## config.mk

```make
export PLATFORM = asap7
export DESIGN_NAME = timer_counter_dev
export DESIGN_NICKNAME = d
export VERILOG_FILES = /design/src/rtl/timer_counter_dev.sv
export SDC_FILE = /design/constraint.sdc
export NUM_CORES = 1
export LEC_CHECK = 0
export BUFFER_PORTS_ARGS = -buffer_cell BUFx2_ASAP7_75t_R
export CAP_MARGIN = 5
export CORE_ASPECT_RATIO = 0.7
export CORE_MARGIN = 1
export CORE_UTILIZATION = 39
export CORNER = BC
export CTS_BUF_LIST = BUFx8_ASAP7_75t_R
export CTS_CLUSTER_DIAMETER = 20
export DETAILED_ROUTE_END_ITERATION = 10
export PLACE_DENSITY = 0.61
export SYNTH_ARGS = -nofsm -noshare
export SYNTH_HDL_FRONTEND = slang
export SYNTH_SLANG_ARGS = --single-unit
```

## constraint.sdc

```tcl
# times in ps, capacitances in fF
create_clock -name clk -period 287 [get_ports clk]
set_clock_uncertainty 15 [all_clocks]
set_input_delay 57.4 -clock clk [delete_from_list [all_inputs] [get_ports clk]]
set_output_delay 57.4 -clock clk [all_outputs]
set_load 2 [all_outputs]
```

## src/rtl/timer_counter_dev.sv

```systemverilog
// Memory-mapped 32-bit down-counting timer behind the TC bridge window.
// CTRL/PRESET are CPU-writable, COUNT is read-only, and IRQ is a level output gated by CTRL.IM.
module timer_counter_dev #(
  parameter int DATA_W = 32
) (
  input  logic              clk,
  input  logic              reset,
  input  logic              We,
  input  logic [1:0]        Addr,
  input  logic [DATA_W-1:0] WD,
  output logic [DATA_W-1:0] RD,
  output logic              IRQ
);

  localparam logic [1:0] ADDR_CTRL   = 2'd0;
  localparam logic [1:0] ADDR_PRESET = 2'd1;
  localparam logic [1:0] ADDR_COUNT  = 2'd2;

  localparam logic [1:0] MODE_AUTO   = 2'b01;

  localparam logic [DATA_W-1:0] CNT_ONE  = {{(DATA_W-1){1'b0}}, 1'b1};
  localparam logic [DATA_W-1:0] CNT_ZERO = '0;

  typedef enum logic [1:0] {
    ST_IDLE = 2'd0,
    ST_LOAD = 2'd1,
    ST_CNT  = 2'd2,
    ST_INT  = 2'd3
  } tc_state_e;

  tc_state_e         state_q, state_d;
  logic [DATA_W-1:0] count_q, count_d;
  logic [DATA_W-1:0] preset_q, preset_d;
  logic              en_q, en_d;
  logic [1:0]        mode_q, mode_d;
  logic              im_q, im_d;
  logic              irq_pending_q, irq_pending_d;
  logic              irq_pulse_q, irq_pulse_d;

  logic              ctrl_wr;
  logic              preset_wr;
  logic              int_fire;
  logic              auto_mode;

  assign ctrl_wr   = We && (Addr == ADDR_CTRL);
  assign preset_wr = We && (Addr == ADDR_PRESET);
  assign auto_mode = (mode_q == MODE_AUTO);

  // Counter FSM: the reload always passes through IDLE -> LOAD, which gives the N+3 period.
  always_comb begin
    state_d  = state_q;
    count_d  = count_q;
    int_fire = 1'b0;
    case (state_q)
      ST_IDLE: begin
        if (en_q) state_d = ST_LOAD;
      end
      ST_LOAD: begin
        count_d = preset_q;
        state_d = ST_CNT;
      end
      ST_CNT: begin
        if (!en_q) begin
          state_d = ST_IDLE;
        end else if (count_q <= CNT_ONE) begin
          count_d = CNT_ZERO;
          state_d = ST_INT;
        end else begin
          count_d = count_q - CNT_ONE;
        end
      end
      ST_INT: begin
        int_fire = 1'b1;
        state_d  = ST_IDLE;
      end
      default: begin
        state_d = ST_IDLE;
      end
    endcase
  end

  // A CPU CTRL write overrides the one-shot Enable clear that happens on the same edge.
  always_comb begin
    en_d   = en_q;
    mode_d = mode_q;
    im_d   = im_q;
    if (int_fire && !auto_mode) en_d = 1'b0;
    if (ctrl_wr) begin
      en_d   = WD[0];
      mode_d = WD[2:1];
      im_d   = WD[3];
    end
  end

  always_comb begin
    preset_d = preset_q;
    if (preset_wr) preset_d = WD;
  end

  // Expiry sets pending even when a CTRL write lands on the same edge.
  always_comb begin
    irq_pending_d = irq_pending_q;
    irq_pulse_d   = irq_pulse_q;
    if (irq_pulse_q) begin
      irq_pending_d = 1'b0;
      irq_pulse_d   = 1'b0;
    end
    if (ctrl_wr) begin
      irq_pending_d = 1'b0;
      irq_pulse_d   = 1'b0;
    end
    if (int_fire) begin
      irq_pending_d = 1'b1;
      irq_pulse_d   = auto_mode;
    end
  end

  always_ff @(posedge clk) begin
    if (reset) begin
      state_q       <= ST_IDLE;
      count_q       <= '0;
      preset_q      <= '0;
      en_q          <= 1'b0;
      mode_q        <= 2'b00;
      im_q          <= 1'b0;
      irq_pending_q <= 1'b0;
      irq_pulse_q   <= 1'b0;
    end else begin
      state_q       <= state_d;
      count_q       <= count_d;
      preset_q      <= preset_d;
      en_q          <= en_d;
      mode_q        <= mode_d;
      im_q          <= im_d;
      irq_pending_q <= irq_pending_d;
      irq_pulse_q   <= irq_pulse_d;
    end
  end

  always_comb begin
    RD = '0;
    case (Addr)
      ADDR_CTRL:   RD = {{(DATA_W-4){1'b0}}, im_q, mode_q, en_q};
      ADDR_PRESET: RD = preset_q;
      ADDR_COUNT:  RD = count_q;
      default:     RD = '0;
    endcase
  end

  assign IRQ = irq_pending_q & im_q;

endmodule

```

## asap7_excerpts/config.mk

```make
# From asap7/config.mk (excerpt)
# A value set with ?= is a default, which the design's own settings replace.
export DONT_USE_CELLS          = *x1p*_ASAP7* *xp*_ASAP7*
export DONT_USE_CELLS          += SDF* ICG*
export PLACE_DENSITY ?= 0.60
export MIN_ROUTING_LAYER       ?= M2
export MIN_CLK_ROUTING_LAYER   ?= M4
export MAX_ROUTING_LAYER       ?= M7
```

## asap7_excerpts/tech.lef

```lef
# From asap7/lef/asap7_tech_1x_201209.lef (excerpt)
LAYER M2
  TYPE ROUTING ;
  DIRECTION HORIZONTAL ;
  WIDTH 0.018 ;
  PITCH 0.045 0.036 ;
END M2
LAYER M3
  TYPE ROUTING ;
  DIRECTION VERTICAL ;
  PITCH 0.036 ;
  WIDTH 0.018 ;
END M3
LAYER M4
  TYPE ROUTING ;
  DIRECTION HORIZONTAL ;
  PITCH 0.048 ;
  WIDTH 0.024 ;
END M4
LAYER M5
  TYPE ROUTING ;
  DIRECTION VERTICAL ;
  PITCH 0.048 ;
  WIDTH 0.024 ;
END M5
LAYER M6
  TYPE ROUTING ;
  DIRECTION HORIZONTAL ;
  PITCH 0.064 ;
  WIDTH 0.032 ;
END M6
LAYER M7
  TYPE ROUTING ;
  DIRECTION VERTICAL ;
  PITCH 0.064 ;
  WIDTH 0.032 ;
  TYPE ROUTING ;
  DIRECTION VERTICAL ;
END M7
# From asap7/lef/asap7sc7p5t_28_R_1x_220121a.lef (excerpt)
SITE asap7sc7p5t
  CLASS CORE ;
  SIZE 0.054 BY 0.270 ;
END asap7sc7p5t
```

## asap7_excerpts/setRC.tcl

```tcl
# From asap7/setRC.tcl (excerpt)
# kohm/um and fF/um, for estimates until the routed wires are extracted.
set_layer_rc -layer M2 -resistance 4.62311E-02 -capacitance 1.84542E-01
set_layer_rc -layer M3 -resistance 3.63251E-02 -capacitance 1.53955E-01
set_layer_rc -layer M4 -resistance 2.03083E-02 -capacitance 1.89434E-01
set_layer_rc -layer M5 -resistance 1.93005E-02 -capacitance 1.71593E-01
set_layer_rc -layer M6 -resistance 1.18619E-02 -capacitance 1.76146E-01
set_layer_rc -layer M7 -resistance 1.25311E-02 -capacitance 1.47030E-01
set_wire_rc -signal -resistance 3.23151E-02 -capacitance 1.73323E-01
set_wire_rc -clock -resistance 5.13971E-02 -capacitance 1.44549E-01
```

## asap7_excerpts/cells.lib

```liberty
/* Parts of the Liberty data used for synthesis and timing (excerpt, values as in the source).
   Cells: for some kinds of gate, the type with the most instances after synthesis (run 1). Some
   cells of the worst setup path after layout (run 1) are included. Some of that path's arcs have
   their delay table, in full. Where several tables fit an arc's edges, the slowest sets its delay;
   tables that set no delay on this path are left out. The other tables are samples, cut to their
   first index points. All files have the units and conditions of the first. Other cells, attributes
   and tables are omitted. */
/* asap7/lib/NLDM/asap7sc7p5t_AO_RVT_FF_nldm_211120.lib.gz */
library (asap7sc7p5t_AO_RVT_FF_nldm_211120) {
  delay_model : table_lookup;
  capacitive_load_unit (1,ff);
  leakage_power_unit : "1pW";
  time_unit : "1ps";
  voltage_unit : "1V";
  nom_temperature : 0;
  nom_voltage : 0.77;
  operating_conditions (PVT_0P77V_0C) {
    process : 1;
    temperature : 0;
    voltage : 0.77;
  }
  cell (AO21x1_ASAP7_75t_R) {
    area : 0.08748;
    leakage_power () {
      value : 82.0151;
    }
    pin (Y) {
      direction : output;
      function : "(A1 * A2) + (B)";
      max_capacitance : 46.08;
    }
    pin (A1) {
      direction : input;
      capacitance : 0.620008;
      rise_capacitance : 0.620008;
      fall_capacitance : 0.611597;
    }
    pin (A2) {
      direction : input;
      capacitance : 0.634173;
      rise_capacitance : 0.634173;
      fall_capacitance : 0.634001;
    }
    pin (B) {
      direction : input;
      capacitance : 0.634463;
      rise_capacitance : 0.626818;
      fall_capacitance : 0.634463;
    }
  }
}
/* asap7/lib/NLDM/asap7sc7p5t_INVBUF_RVT_FF_nldm_220122.lib.gz */
library (asap7sc7p5t_INVBUF_RVT_FF_nldm_211120) {
  lu_table_template (delay_template_7x7_x1) {
    variable_1 : input_net_transition;
    variable_2 : total_output_net_capacitance;
  }
  cell (BUFx2_ASAP7_75t_R) {
    area : 0.0729;
    leakage_power () {
      value : 86.9786;
    }
    pin (Y) {
      direction : output;
      function : "A";
      max_capacitance : 92.16;
    }
    pin (A) {
      direction : input;
      capacitance : 0.577042;
      rise_capacitance : 0.577042;
      fall_capacitance : 0.576706;
    }
  }
  cell (BUFx6f_ASAP7_75t_R) {
    area : 0.1458;
    pin (Y) {
      direction : output;
      function : "A";
      max_capacitance : 184.32;
      timing () {
        related_pin : "A";
        timing_sense : positive_unate;
        timing_type : combinational;
        cell_rise (delay_template_7x7_x1) {
          index_1 ("5, 10, 20, 40, 80, 160, 320");
          index_2 ("2.88, 5.76, 11.52, 23.04, 46.08, 92.16, 184.32");
          values ( \
            "11.1796, 12.8783, 15.8158, 21.211, 31.6714, 52.4367, 93.878", \
            "12.7552, 14.4453, 17.3573, 22.7503, 33.1754, 54.0266, 95.4381", \
            "15.2904, 17.0001, 19.9247, 25.3504, 35.7968, 56.5456, 97.9057", \
            "18.7636, 20.5212, 23.5191, 28.9429, 39.4394, 60.216, 101.649", \
            "23.2679, 25.1298, 28.2278, 33.6601, 44.03, 64.9119, 106.453", \
            "28.7549, 30.8306, 34.1025, 39.6278, 50.11, 70.8639, 112.367", \
            "34.8474, 37.2272, 40.9109, 46.8083, 57.3144, 77.7961, 119.399" \
          );
        }
      }
    }
    pin (A) {
      direction : input;
      capacitance : 1.33316;
      rise_capacitance : 1.33316;
      fall_capacitance : 1.32962;
    }
  }
}
/* asap7/lib/NLDM/asap7sc7p5t_OA_RVT_FF_nldm_211120.lib.gz */
library (asap7sc7p5t_OA_RVT_FF_nldm_211120) {
  lu_table_template (delay_template_7x7_x1) {
    variable_1 : input_net_transition;
    variable_2 : total_output_net_capacitance;
  }
  cell (OA211x2_ASAP7_75t_R) {
    area : 0.11664;
    leakage_power () {
      value : 109.87;
    }
    pin (Y) {
      direction : output;
      function : "(A1 * B * C) + (A2 * B * C)";
      max_capacitance : 92.16;
    }
    pin (A1) {
      direction : input;
      capacitance : 0.541166;
      rise_capacitance : 0.536639;
      fall_capacitance : 0.541166;
    }
    pin (A2) {
      direction : input;
      capacitance : 0.570419;
      rise_capacitance : 0.570067;
      fall_capacitance : 0.570419;
    }
    pin (B) {
      direction : input;
      capacitance : 0.437017;
      rise_capacitance : 0.437017;
      fall_capacitance : 0.430291;
    }
    pin (C) {
      direction : input;
      capacitance : 0.447261;
      rise_capacitance : 0.447261;
      fall_capacitance : 0.439142;
    }
  }
  cell (OAI22x1_ASAP7_75t_R) {
    area : 0.1458;
    pin (Y) {
      direction : output;
      function : "(!A1 * !A2) + (!B1 * !B2)";
      max_capacitance : 46.08;
      timing () {
        related_pin : "B1";
        timing_sense : negative_unate;
        timing_type : combinational;
        when : "(A1 * !A2 * !B2)";
        cell_fall (delay_template_7x7_x1) {
          index_1 ("5, 10, 20, 40, 80, 160, 320");
          index_2 ("0.72, 1.44, 2.88, 5.76, 11.52, 23.04, 46.08");
          values ( \
            "7.47174, 8.94624, 11.8601, 17.6394, 29.1255, 52.0381, 97.8716", \
            "8.48095, 9.97192, 12.9081, 18.6677, 30.1556, 53.1165, 98.9349", \
            "10.0124, 11.6986, 14.8424, 20.7056, 32.1841, 55.15, 100.997", \
            "12.1922, 14.174, 17.8559, 24.3908, 36.2996, 59.2779, 104.903", \
            "14.8489, 17.4748, 21.9549, 29.8162, 43.4295, 67.378, 113.186", \
            "17.8819, 21.2531, 27.2686, 37.2791, 53.8069, 81.3138, 129.277", \
            "20.5839, 25.2241, 33.0636, 46.0633, 67.5575, 101.316, 156.404" \
          );
        }
      }
    }
    pin (A1) {
      direction : input;
      capacitance : 1.19764;
      rise_capacitance : 1.18129;
      fall_capacitance : 1.19764;
    }
    pin (A2) {
      direction : input;
      capacitance : 1.33519;
      rise_capacitance : 1.33519;
      fall_capacitance : 1.33423;
    }
    pin (B1) {
      direction : input;
      capacitance : 1.10439;
      rise_capacitance : 1.10301;
      fall_capacitance : 1.10439;
    }
    pin (B2) {
      direction : input;
      capacitance : 1.24926;
      rise_capacitance : 1.24926;
      fall_capacitance : 1.23281;
    }
  }
}
/* asap7/lib/NLDM/asap7sc7p5t_SIMPLE_RVT_FF_nldm_211120.lib.gz */
library (asap7sc7p5t_SIMPLE_RVT_FF_nldm_250407) {
  cell (NAND2x1_ASAP7_75t_R) {
    area : 0.08748;
    cell_leakage_power : 73.0228;
    leakage_power () {
      value : 73.0228;
    }
    pin (Y) {
      direction : output;
      function : "(!A) + (!B)";
      max_capacitance : 46.08;
    }
    pin (A) {
      direction : input;
      capacitance : 1.07898;
      rise_capacitance : 1.07898;
      fall_capacitance : 1.04531;
    }
    pin (B) {
      direction : input;
      capacitance : 1.08055;
      rise_capacitance : 1.07894;
      fall_capacitance : 1.08055;
    }
  }
}
/* asap7/lib/NLDM/asap7sc7p5t_SEQ_RVT_FF_nldm_220123.lib */
library (asap7sc7p5t_SEQ_RVT_FF_nldm_220123) {
  power_lut_template (passive_power_template_7x1) {
    variable_1 : input_transition_time;
  }
  cell (DFFHQNx1_ASAP7_75t_R) {
    area : 0.2916;
    leakage_power () {
      value : 150.698;
    }
    pin (QN) {
      direction : output;
      function : "IQN";
      max_capacitance : 46.08;
    }
    pin (CLK) {
      direction : input;
      capacitance : 0.52201;
      rise_capacitance : 0.517449;
      fall_capacitance : 0.52201;
      internal_power () {
        when : "(!D * !QN)";
        fall_power (passive_power_template_7x1) {
          index_1 ("5, 10, 20");
          values ( \
            "0.729938, 0.724046, 0.718802" \
          );
        }
      }
    }
    pin (D) {
      direction : input;
      capacitance : 0.62135;
      rise_capacitance : 0.62135;
      fall_capacitance : 0.619256;
    }
    ff (IQN,IQNN) {
      clocked_on : "CLK";
      next_state : "!D";
    }
  }
}
```

Cells and area after synthesis (run 1), for the excerpt's cell types
{"lib_cell": "DFFHQNx1", "n": 72, "total_area_um2": 20.995}
{"lib_cell": "AO21x1", "n": 46, "total_area_um2": 4.024}
{"lib_cell": "NAND2x1", "n": 44, "total_area_um2": 3.849}
{"lib_cell": "OA211x2", "n": 41, "total_area_um2": 4.782}
{"lib_cell": "BUFx2", "n": 36, "total_area_um2": 2.624}
{"lib_cell": "OAI22x1", "n": 32, "total_area_um2": 4.666}
{"lib_cell": "BUFx6f", "n": 3, "total_area_um2": 0.437}
{"lib_cell": "types not in the excerpt (24)", "n": 182, "total_area_um2": 20.631}
{"lib_cell": "all cells", "n": 456, "total_area_um2": 62.009}

Worst setup path after layout (run 1), arc by arc
Loads are pin plus wire capacitance. Wire resistance can move a delay away from a plain table lookup.
{"block": "layout_launch", "kind": "input to output", "port_arrival_ps": 57.4}
{"lib_cell": "BUFx2", "pins": "A -> Y", "edges": "rise -> rise", "wire_delay_in_ps": 0.1, "input_transition_ps": 0.2, "output_load_fF": 5.05, "arc_delay_ps": 16.6}
{"lib_cell": "INVx1", "pins": "A -> Y", "edges": "rise -> fall", "wire_delay_in_ps": 0.4, "input_transition_ps": 18.5, "output_load_fF": 5.33, "arc_delay_ps": 19.6}
{"lib_cell": "NAND2x1", "pins": "B -> Y", "edges": "fall -> rise", "wire_delay_in_ps": 0.3, "input_transition_ps": 30.4, "output_load_fF": 8.78, "arc_delay_ps": 36.1}
{"lib_cell": "BUFx6f", "pins": "A -> Y", "edges": "rise -> rise", "wire_delay_in_ps": 1.3, "input_transition_ps": 60.8, "output_load_fF": 17.63, "arc_delay_ps": 26.2}
{"lib_cell": "OAI22x1", "pins": "B1 -> Y", "edges": "rise -> fall", "wire_delay_in_ps": 6.6, "input_transition_ps": 31.4, "output_load_fF": 0.89, "arc_delay_ps": 11.7}
{"lib_cell": "BUFx2", "pins": "A -> Y", "edges": "fall -> fall", "wire_delay_in_ps": 0.1, "input_transition_ps": 20.0, "output_load_fF": 2.24, "arc_delay_ps": 19.3}
{"block": "layout_capture", "t_arrival_ps": 195.9, "t_required_ps": 214.6, "setup_slack_ps": 18.7}

==> flow_results.org, run 1 <==
** Setup path
- Largest fanout of any net on the critical path :: 14
- At the worst endpoint, the arrival time is 196 ps.
- Required time at the worst-slack endpoint :: 215 ps
- Category of the worst setup path capture point :: output port
- Setup slack on the worst flop-to-flop path :: 33 ps
- The worst setup path is launched from an input pin.
- The worst register-to-register path begins at count_q[16].
- Crit Reg-Reg Endpoint :: count_q[25]
- The critical path is of the in -> out type.
- R2r worst-path depth :: 5

** Final layout
- Final core utilization :: 45.0%
- Leading cell types in the layout, fill and taps excluded :: 72 x DFFHQNx1_ASAP7_75t_R, 69 x BUFx2_ASAP7_75t_R, 46 x AO21x1_ASAP7_75t_R, 44 x NAND2x1_ASAP7_75t_R, 41 x OA211x2_ASAP7_75t_R
- Of the cells placed in the final design, the portion with a size suffix greater than 1 is 36.4%.
- After routing the design area is 69.3 um^2.
- The final layout contains 543 nets.
- From synthesis to final layout, the design area changed by 11.8%.
- Commonest non-fill, non-tap cell in the layout :: DFFHQNx1_ASAP7_75t_R
- Antenna Diode Count :: 0

** Yosys
- Synthesis instantiated 31 different standard cells from the library.
- Among all flip-flop cells after synthesis, the most frequent one is DFFHQNx1_ASAP7_75t_R.
- Synth Cell Area :: 62.0 um^2
- Summing the sequential cell areas from Yosys gives 33.9% of the chip area.
- For this run, the number of Yosys warnings is 1.
- Synth Net Count :: 493
- Counting every instance in the synthesized netlist gives 456.
- Mean instance size in the synthesized netlist :: 0.136 um^2
- Async set-or-reset flop fraction in the synthesized netlist :: 0%
- Counting flops and latches in the post-synthesis netlist gives 72.

** Timing
- Headroom to the max-slew limit came out at 69.5%.
- Setup repair after global routing missed its margin :: no
- For the finished layout, the period the worst path requires is 268 ps.
- Final setup violation count :: 0
- Hold violation count in the final report :: 0
- The max-slew violation count is 0.
- Final worst slack :: 18.7 ps
- Final period utilization :: 93.5%
- Final-layout setup total negative slack :: 0 ps
- Least-Margin Pin Slew :: 97.7 ps
- Across all hold checks on the routed design, the worst slack comes to 20.9 ps.
- Timing would allow up to 3730 MHz.

** GRT
- Number of global-route vias before repair :: 4407
- Entering global routing, the biggest net connects 40 pins.
- For this run the aggregate overflow at the end of global routing stands at 0.
- The first global-routing pass estimated 2210 um of wire.
- For this run, the total global-route usage over all layers was measured as 7.97%.

** Routing
- Number of DRC violations after detailed-routing iteration 0 :: 107
- Number of vias per cell after detailed routing :: 8.21
- Across all layers, the routed design uses 4820 vias.
- Dividing the detail-routed wire length by the instance count gives 2.42 um.
- After detailed routing, the number of remaining DRC violations is 0.
- Wires add up to 1420 um.
- Length of the first detailed-routing pass in iterations :: 4
- Count of nets left with antenna violations after detail routing :: 0

** Die
- Die area :: 214 um^2
- The die is 12.6 um tall.
- Starting density of the core :: 40.3%
- Die extent in x :: 17.1 um
- In this run the standard cell core region covers 154 um^2.
- Row generation in the floorplan step produced 38 rows.
- Number of top-level design ports :: 70

** Power and ir drop
- Across the VDD grid, the largest voltage drop is 3390 uV.
- Static Leak :: 44.9 nW
- Power density over the cells :: 13600 mW/mm^2

** Placed design
- Routability congestion estimate from global placement :: 0.566
- Worst slack after detailed placement :: 21.7 ps
- Buffers placed on the I/O ports in this run total 69.
- Post-DP HPWL :: 990 um
- Placed instance area :: 67.3 um^2

** Job
- Max-capacitance violation count :: 0

** Clocking
- Number of sinks driven by the clock tree :: 72
- In this run the post-CTS setup repair buffer count came out at 0.
- Once the clock tree was built, the resizer swapped 0 gates to a different size.
- At the later pin of the worst-skew pair, clock insertion delay measures 41 ps.
- Number of buffers inserted for hold repair after clock tree synthesis :: 0
- TritonCTS clock tree :: built
- CTS clock-pin slew for the worst setup and hold paths :: 13 ps
- The clock tree synthesis step divided the H-tree into 3 levels.
- CTS root buffer :: BUFx8_ASAP7_75t_R
- Maximum root-to-sink buffer count :: 2
- Counting the buffers created by CTS gives 9.

** Outcome
- Run status :: finished, final reports clean

** Hold path
- Along the worst hold path, the cell count comes to 2.
- Destination of the worst hold path :: preset_q[23]
- Type of the worst min-delay path :: in -> reg
- Hold path start :: WD[23]
metrics by stage:
step	total power [mW]	std cells
after floorplan	0.619	456
after global placement	0.651	571
after detailed placement	0.652	571
after CTS	0.947	587
after global routing	0.969	587
final	0.942	587
Yosys cell counts, types with 2 or more instances:
library cell | number | area share, %
OAI21x1_ASAP7_75t_R | 6 | 1.1
OA21x2_ASAP7_75t_R | 11 | 1.8
AOI221x1_ASAP7_75t_R | 7 | 2.3
BUFx2_ASAP7_75t_R | 36 | 4.2
AO221x1_ASAP7_75t_R | 11 | 2.6
BUFx6f_ASAP7_75t_R | 3 | 0.71
AOI211x1_ASAP7_75t_R | 8 | 2.3
DFFHQNx1_ASAP7_75t_R | 72 | 34
OAI22x1_ASAP7_75t_R | 32 | 7.5
NAND2x1_ASAP7_75t_R | 44 | 6.2
XOR2x2_ASAP7_75t_R | 15 | 3.9
BUFx3_ASAP7_75t_R | 7 | 0.99
OA211x2_ASAP7_75t_R | 41 | 7.7
INVx1_ASAP7_75t_R | 23 | 1.6
AND2x2_ASAP7_75t_R | 11 | 1.6
NAND3x1_ASAP7_75t_R | 2 | 0.52
NOR2x1_ASAP7_75t_R | 5 | 0.71
OR3x1_ASAP7_75t_R | 3 | 0.42
AND4x1_ASAP7_75t_R | 19 | 3.1
AND3x1_ASAP7_75t_R | 12 | 1.7
AND4x2_ASAP7_75t_R | 2 | 0.38
AOI21x1_ASAP7_75t_R | 19 | 3.6
AND5x1_ASAP7_75t_R | 14 | 2.6
AO21x1_ASAP7_75t_R | 46 | 6.5
report_power, final:
part	total [mW]	internal, mW	switching (mW)
registers	0.419	0.399	0.0203
logic	0.223	0.118	0.105
clock network	0.300	0.152	0.149
total	0.942	0.668	0.274
cell families after synthesis:
family          after synthesis  share of synthesized area, %
flops                        72                          33.9
simple gates                115                          18.0
xor+xnor                     17                          4.42
compound gates              183                          36.1
buf+inv                      69                          7.55
critical path, stage by stage:
cell and delay (ps):
BUFx2_ASAP7_75t_R 17, INVx1_ASAP7_75t_R 20, NAND2x1_ASAP7_75t_R 36, BUFx6f_ASAP7_75t_R 26, OAI22x1_ASAP7_75t_R 12, BUFx2_ASAP7_75t_R 19
how the worst max path moves through the flow:
stage                     startpoint  endpoint  depth (start not counted)
after floorplan              Addr[1]    RD[11]                          5
after global placement       Addr[0]    RD[30]                          6
after detailed placement     Addr[0]    RD[13]                          6
after CTS                    Addr[0]    RD[30]                          6
after global routing         Addr[0]    RD[28]                          6
final                        Addr[0]    RD[13]                          6
per-layer routing:
layer / track usage [%] / wire length [um] / vias up
M7: 0 / 0 / -
M6: 0 / 0 / 0
M5: 1.82 / 35 / 0
M4: 2.90 / 145 / 42
M3: 13.7 / 602 / 292
M2: 20.9 / 639 / 2676
M1: - / - / 1810
layout make-up:
| type | instances | area (um^2) |
|---|---|---|
| clock buffer | 9 | 1.57 |
| clock inverter | 7 | 0.467 |
| fill | 803 | 84.7 |
| inverter | 23 | 1.01 |
| multi-input combinational | 315 | 36.3 |
| sequential | 72 | 21.0 |
| tap | 76 | 2.22 |
| timing repair buffer | 85 | 6.72 |
registers in the layout, indices dropped and copies added (netlist names):
signal / flops
count_q: 32
preset_q: 32
mode_q: 2
state_q: 2
en_q: 1
im_q: 1
irq_pending_q: 1
irq_pulse_q: 1
Power figures use the tool's default switching activity.
==> inputs of run 2 (changes only) <==
- PLACE_DENSITY: 0.61 -> 0.68
- clock period: 287 -> 260 ps (I/O delays scaled with it)
==> flow_results.org, run 2 (synthesized netlist as in run 1, its figures left out) <==
** Clocking
- The depth of the CTS H-tree is 3 (unchanged).
- Cts repair resizes :: 0 (unchanged)
- CTS clock-pin slew for the worst setup and hold paths :: 14 ps (was 13 ps)
- Maximum root-to-sink buffer count :: 2 (unchanged)
- The clock tree from TritonCTS is built (unchanged).
- Number of buffers inserted for hold repair after clock tree synthesis :: 0 (unchanged)
- The clock latency of the later-clocked register in the worst-skew pair came to 41 ps (about the same).
- The post-CTS setup repair buffer count is 0 (unchanged).
- The total CTS buffers is 9 (unchanged).
- Number of sinks driven by the clock tree :: 72 (unchanged)
- CTS root buffer :: BUFx8_ASAP7_75t_R (unchanged)

** Die
- The core outline area was 154 um^2 (unchanged).
- The site row count was 38 (unchanged).
- The number of top-level design ports was 70 (unchanged).
- Starting density of the core :: 40.3% (unchanged)
- Chip Height :: 12.6 um (unchanged)
- The width of the chip was 17.1 um (unchanged).
- The area of the die was 214 um^2 (unchanged).

** Final layout
- Final non-filler cell total :: 596 (was 587)
- The final antenna diode count is 0 (unchanged).
- The share of post-route cells with drive strength above 1 came to 37.1% (was 36.4%).
- Leading cell types in the layout, fill and taps excluded :: 72 x DFFHQNx1_ASAP7_75t_R, 69 x BUFx2_ASAP7_75t_R, 46 x AO21x1_ASAP7_75t_R, 44 x NAND2x1_ASAP7_75t_R, 41 x OA211x2_ASAP7_75t_R (unchanged)
- The most common cell after layout, fill and taps aside is DFFHQNx1_ASAP7_75t_R (unchanged).
- The final-stage net count came to 552 (was 543).
- The final design utilization was 45.4% (was 45.0%).
- Synth-to-layout area growth :: 12.8% (was 11.8%)
- Regs by FF count: count_q: 32 flops, preset_q: 32 flops (unchanged).

** Timing
- The number of failing hold endpoints at the final stage came to 0 (unchanged).
- In the finished design, the share of the clock period the worst path needs comes to 94.2%.
- Number of max-slew violations in the final report :: 0 (unchanged)
- Final-layout setup total negative slack :: 0 ps (unchanged)
- Subtracting the final worst setup slack from the clock period gives 245 ps.
- Based on the critical path, the design can be clocked at up to 4080 MHz.
- The worst-margin pin slew was 88.6 ps (was 97.7 ps).
- Setup repair after global routing missed its margin :: no (unchanged)
- Final setup violation count :: 0 (unchanged)
- The worst slew margin relative to its limit was 72.3% (was 69.5%).

** Setup path
- Category of the worst setup path capture point :: output port (unchanged)
- Worst setup path class :: in -> out (unchanged)
- CP Launch Type :: input pin (unchanged)
- The depth of the most critical reg-to-reg path came to 6 (was 5).
- The top fanout value on the critical path was 15 (was 14).
- Required time at the worst-slack endpoint :: 193 ps (was 215 ps)
- Crit Reg-Reg Endpoint :: count_q[15] (was count_q[25])
- The data arrival at the endpoint of the critical path was 178 ps (was 196 ps).
- The reg2reg setup slack came to 31 ps (was 33 ps).
- Origin of the critical flop-to-flop path :: count_q[16] (unchanged)

** Routing
- The number of optimization iterations in the first detailed-route pass is 4 (unchanged).
- Detailed Route WL :: 1440 um (was 1420 um)
- Count of vias placed by the detailed router :: 4825 (was 4820)
- The DRC violation total after the first TritonRoute iteration is 98 (was 107).
- WL/cell :: 2.41 um (was 2.42 um)
- The average vias per placed instance is 8.10 (was 8.21).
- The remaining antenna violation count was 0 (unchanged).
- The detailed-route DRC error count is 0 (unchanged).

** Hold path
- The worst hold path stage count came to 2 (unchanged).
- Type of the worst min-delay path :: in -> reg (unchanged)
- The endpoint of the worst hold path was preset_q[22] (was preset_q[23]).
- Hold path start :: WD[22] (was WD[23])

** Power and ir drop
- Static Leak :: 46.0 nW (was 44.9 nW)
- Max VDD drop :: 4290 uV (was 3390 uV)
- The cell area power density was 14700 mW/mm^2 (was 13600 mW/mm^2).

** GRT
- The leftover overflow at the end of global routing is 0 (unchanged).
- The number of global-route vias before repair is 4498 (was 4407).
- Maximum number of pins on one net before global-route repair :: 41 (was 40)
- GR Util All Layers :: 8.12% (was 7.97%)
- The global-route wire length before repair came to 2270 um (was 2210 um).

** Placed design
- The placed cell count came to 580 (was 571).
- Post-DP HPWL :: 1030 um (was 990 um)
- The final weighted congestion in routability-driven placement came to 0.587 (was 0.566).
- Number of I/O port buffers :: 69 (unchanged)

** Outcome
- Run status :: finished, final reports clean (unchanged)

** Job
- The number of maximum-capacitance violations was 0 (unchanged).
[run 2: area by class of cell]
type,count,area (um^2)
Tap cell,76,2.22
Multi-Input combinational cell,315,36.3
Clock buffer,9,1.57
Inverter,23,1.01
Sequential cell,72,21.0
Timing Repair Buffer,94,7.45
Fill cell,771,84.1
Clock inverter,7,0.379
[run 2: layer usage]
metal	vias up	routed length, um	GRT usage, %
M7	-	0	0
M6	0	0	0
M5	0	31	1.61
M4	45	158	2.94
M3	291	622	14.1
M2	2660	625	21.4
M1	1829	-	-
[run 2: worst max-delay path by stage]
stage,startpoint,end,slack [ps],cells past startpoint
2_1_floorplan,Addr[1],RD[11],8,5
3_3_place_gp,Addr[1],RD[18],20,6
3_5_place_dp,Addr[1],RD[18],17,6
4_1_cts,Addr[1],RD[18],17,6
5_1_grt,Addr[1],RD[18],10,6
6_report,Addr[1],RD[18],15,6
[run 2: metrics by stage]
step                      power (mW)  cell area, um^2  worst slack, ps  hold WS, ps
after CTS                       1.03             70.0             16.8         14.9
final                           1.03             70.0             15.1         14.7
after floorplan                0.684             62.0             8.25         29.2
after global routing            1.06             70.0             10.3         13.5
after detailed placement       0.722             68.0             16.9         32.4
after global placement         0.721             68.0             19.6         32.5
[run 2: report_power, final]
part	leakage (nW)	internal (mW)	total, mW	switching [mW]
Combinational	32.6	0.131	0.250	0.118
Clock	1.57	0.164	0.319	0.155
Sequential	11.8	0.440	0.462	0.0213
Total	46.0	0.736	1.03	0.295
[run 2: worst max-delay path: stages]
cell                 delay (ps)
BUFx2_ASAP7_75t_R            21
INVx1_ASAP7_75t_R            13
NAND2x1_ASAP7_75t_R          14
BUFx3_ASAP7_75t_R            33
OAI22x1_ASAP7_75t_R          17
BUFx2_ASAP7_75t_R            19
==> inputs of run 3 (changes only) <==
- CORE_UTILIZATION: 39 -> 43
- PLACE_DENSITY: 0.68 -> 0.72
==> flow_results.org, run 3 (synthesized netlist as in run 1, its figures left out) <==
** Setup path
- The nature of the critical path startpoint is an input pin (unchanged).
- The delay of the slowest cell on the worst path was 27 ps (was 33 ps).
- The critical path launch point is Addr[0] (was Addr[1]).
- Sequence of cells on the critical path: BUFx2, INVx1, NAND2x1, BUFx6f, OAI22x1, BUFx2 (was BUFx2, INVx1, NAND2x1, BUFx3, OAI22x1, BUFx2).
- Number of buffer and inverter instances along the worst setup path :: 4 (unchanged)
- The required time of the critical path was 193 ps (about the same).
- Dominant delay contributor by cell family on the critical path :: buffers and inverters (unchanged)
- Origin of the critical flop-to-flop path :: count_q[4] (was count_q[16])
- The cell with the largest stage delay on the worst path is BUFx6f_ASAP7_75t_R (was BUFx3_ASAP7_75t_R).
- Category of the worst setup path capture point :: output port (unchanged)
- The top fanout value on the critical path was 32 (was 15).
- The type of the worst setup path is in -> out (unchanged).
- Data arrival time at the worst-slack endpoint :: 177 ps (was 178 ps)
- The cell type with the highest occurrence count on the critical path is BUFx2_ASAP7_75t_R (unchanged).

** Die
- The core outline area was 139 um^2 (was 154 um^2).
- The number of top-level design ports came to 70 (unchanged).
- The site row count is 36 (was 38).
- The effective utilization at floorplan came to 44.6% (was 40.3%).
- Chip Height :: 12.0 um (was 12.6 um)
- Die extent in x :: 16.4 um (was 17.1 um)
- The area of the die is 197 um^2 (was 214 um^2).

** Routing
- The average vias per placed instance is 8.12 (was 8.10).
- The number of optimization iterations in the first detailed-route pass was 4 (unchanged).
- The DRC violation total after the first TritonRoute iteration is 189 (was 98).
- The total number of vias came to 4879 (was 4825).
- The wire length after detailed routing is 1420 um (was 1440 um).
- Count of nets left with antenna violations after detail routing :: 0 (unchanged)
- The detailed-route DRC error count was 0 (unchanged).
- The average detailed-routed wire length per instance came to 2.37 um (was 2.41 um).

** Final layout
- Synth-to-layout area growth :: 14.5% (was 12.8%)
- Antenna Diode Count :: 0 (unchanged)
- Layout cell share with drive strength beyond 1 :: 38.4% (was 37.1%)
- Net count, final :: 561 (was 552)
- # fillers :: 705 (was 771)
- Regs by FF count :: count_q: 32 flops, preset_q: 32 flops (unchanged)
- Leading cell types in the layout, fill and taps excluded :: 72 x DFFHQNx1_ASAP7_75t_R, 69 x BUFx2_ASAP7_75t_R, 46 x AO21x1_ASAP7_75t_R, 44 x NAND2x1_ASAP7_75t_R, 41 x OA211x2_ASAP7_75t_R (unchanged)
- The most common cell after layout, fill and taps aside is DFFHQNx1_ASAP7_75t_R (unchanged).
- The post-route cell area came to 71.0 um^2 (was 70.0 um^2).

** Clocking
- Number of buffers created by CTS :: 9 (unchanged)
- The clock tree from TritonCTS is built (unchanged).
- The total clock sinks is 72 (unchanged).
- H-tree levels :: 3 (unchanged)
- The hold-fix buffer count after cts is 0 (unchanged).
- Buffer count from post-CTS setup fixing :: 0 (unchanged)
- The cell at the root of the clock tree is BUFx8_ASAP7_75t_R (unchanged).
- The total of cells resized after clock tree synthesis was 0 (unchanged).
- Maximum root-to-sink buffer count :: 2 (unchanged)
- CTS clock-pin slew for the worst setup and hold paths :: 13 ps (was 14 ps)
- The clock latency of the later-clocked register in the worst-skew pair came to 41 ps (about the same).

** Hold path
- Type of the worst min-delay path :: in -> reg (unchanged)
- The hold path startpoint was WD[22] (unchanged).

** Power and ir drop
- Sw Pwr :: 0.295 mW (about the same)
- Static Leak :: 47.9 nW (was 46.0 nW)
- The part of the total power dissipated in the clock network is 33.0% (was 31.0%).
- The cell-internal power was 0.769 mW (was 0.736 mW).
- The sequential group share of total power was 43.2% (was 44.8%).
- The worst vdd rail ir drop came to 4640 uV (was 4290 uV).
- The switching fraction of total power is 27.7% (was 28.6%).
- Power density over the cells :: 15000 mW/mm^2 (was 14700 mW/mm^2)
- Gate power share :: 23.7% (was 24.2%)
- The power consumption was 1.06 mW (was 1.03 mW).

** Placed design
- The final weighted congestion in routability-driven placement was 0.574 (was 0.587).
- The count of port buffers added during placement is 69 (unchanged).
- The total cell area at the placement stage is 68.8 um^2 (was 68.0 um^2).
- Worst slack after detailed placement :: 18.9 ps (was 16.9 ps)
- The post-DP HPWL is 1010 um (was 1030 um).

** Timing
- The max-slew violation count came to 0 (unchanged).
- Final setup violation count :: 0 (unchanged)
- The achievable clock frequency was 4090 MHz (was 4080 MHz).
- The number of failing hold endpoints at the final stage came to 0 (unchanged).
- The final worst-path setup slack came to 15.7 ps (was 15.1 ps).
- Final-layout setup total negative slack :: 0 ps (unchanged)
- The worst slew margin relative to its limit was 70.5% (was 72.3%).
- Hold WS :: 15.2 ps (was 14.7 ps)
- The share of the clock period used by the worst path after layout is 94.0% (was 94.2%).
- The time the final worst path needs with I/O delays and setup came to 244 ps (was 245 ps).
- Setup repair after global routing missed its margin :: no (unchanged)
- The worst-margin pin slew came to 94.5 ps (was 88.6 ps).

** GRT
- GR Util All Layers :: 8.68% (was 8.12%)
- Maximum number of pins on one net before global-route repair :: 33 (was 41)
- The number of global-route vias before repair is 4467 (was 4498).
- The leftover overflow at the end of global routing was 0 (unchanged).
- The global-route wire length before repair is 2230 um (was 2270 um).

** Job
- Max-capacitance violation count :: 0 (unchanged)

** Outcome
- Run status: finished, final reports clean (unchanged).
==> run 3: worst paths after layout <==
kind | endpoint | slack (ps) | cells after the start
max | RD[18] | 16 | 6
min | preset_q[22] | 15 | 2
max reg2reg | count_q[25] | 25 | 6
min reg2reg | state_q[0] | 32 | 2
==> run 3: per-stage QoR <==
stage | util [%] | std cells
after floorplan | - | 456
after global placement | 49.5 | 585
after detailed placement | 49.5 | 585
after CTS | 51.0 | 601
after global routing | 51.0 | 601
final | 51.0 | 601
==> run 3: power by group through the flow <==
stage	clock, mW	combinational [mW]	sequential, mW
floorplan	0	0.213	0.470
global placement	0	0.248	0.473
detailed placement	0	0.250	0.473
CTS	0.353	0.252	0.460
global route	0.365	0.262	0.461
finish	0.351	0.253	0.460
==> run 3: area by class of cell <==
| class | instances | area (um^2) | share of cell area (%) |
|---|---|---|---|
| Multi-Input combinational cell | 315 | 36.3 | 51.2 |
| Sequential cell | 72 | 21.0 | 29.6 |
| Timing Repair Buffer | 103 | 8.35 | 11.8 |
| Tap cell | 72 | 2.10 | 2.96 |
| Clock buffer | 11 | 1.92 | 2.71 |
| Inverter | 23 | 1.01 | 1.42 |
| Clock inverter | 5 | 0.277 | 0.390 |
==> run 3: layer usage <==
metal / GRT usage [%] / routed length (um)
M5: 2.08 / 39
M4: 3.00 / 160
M7: 0 / 0
M2: 22.7 / 602
M3: 14.9 / 619
M6: 0 / 0
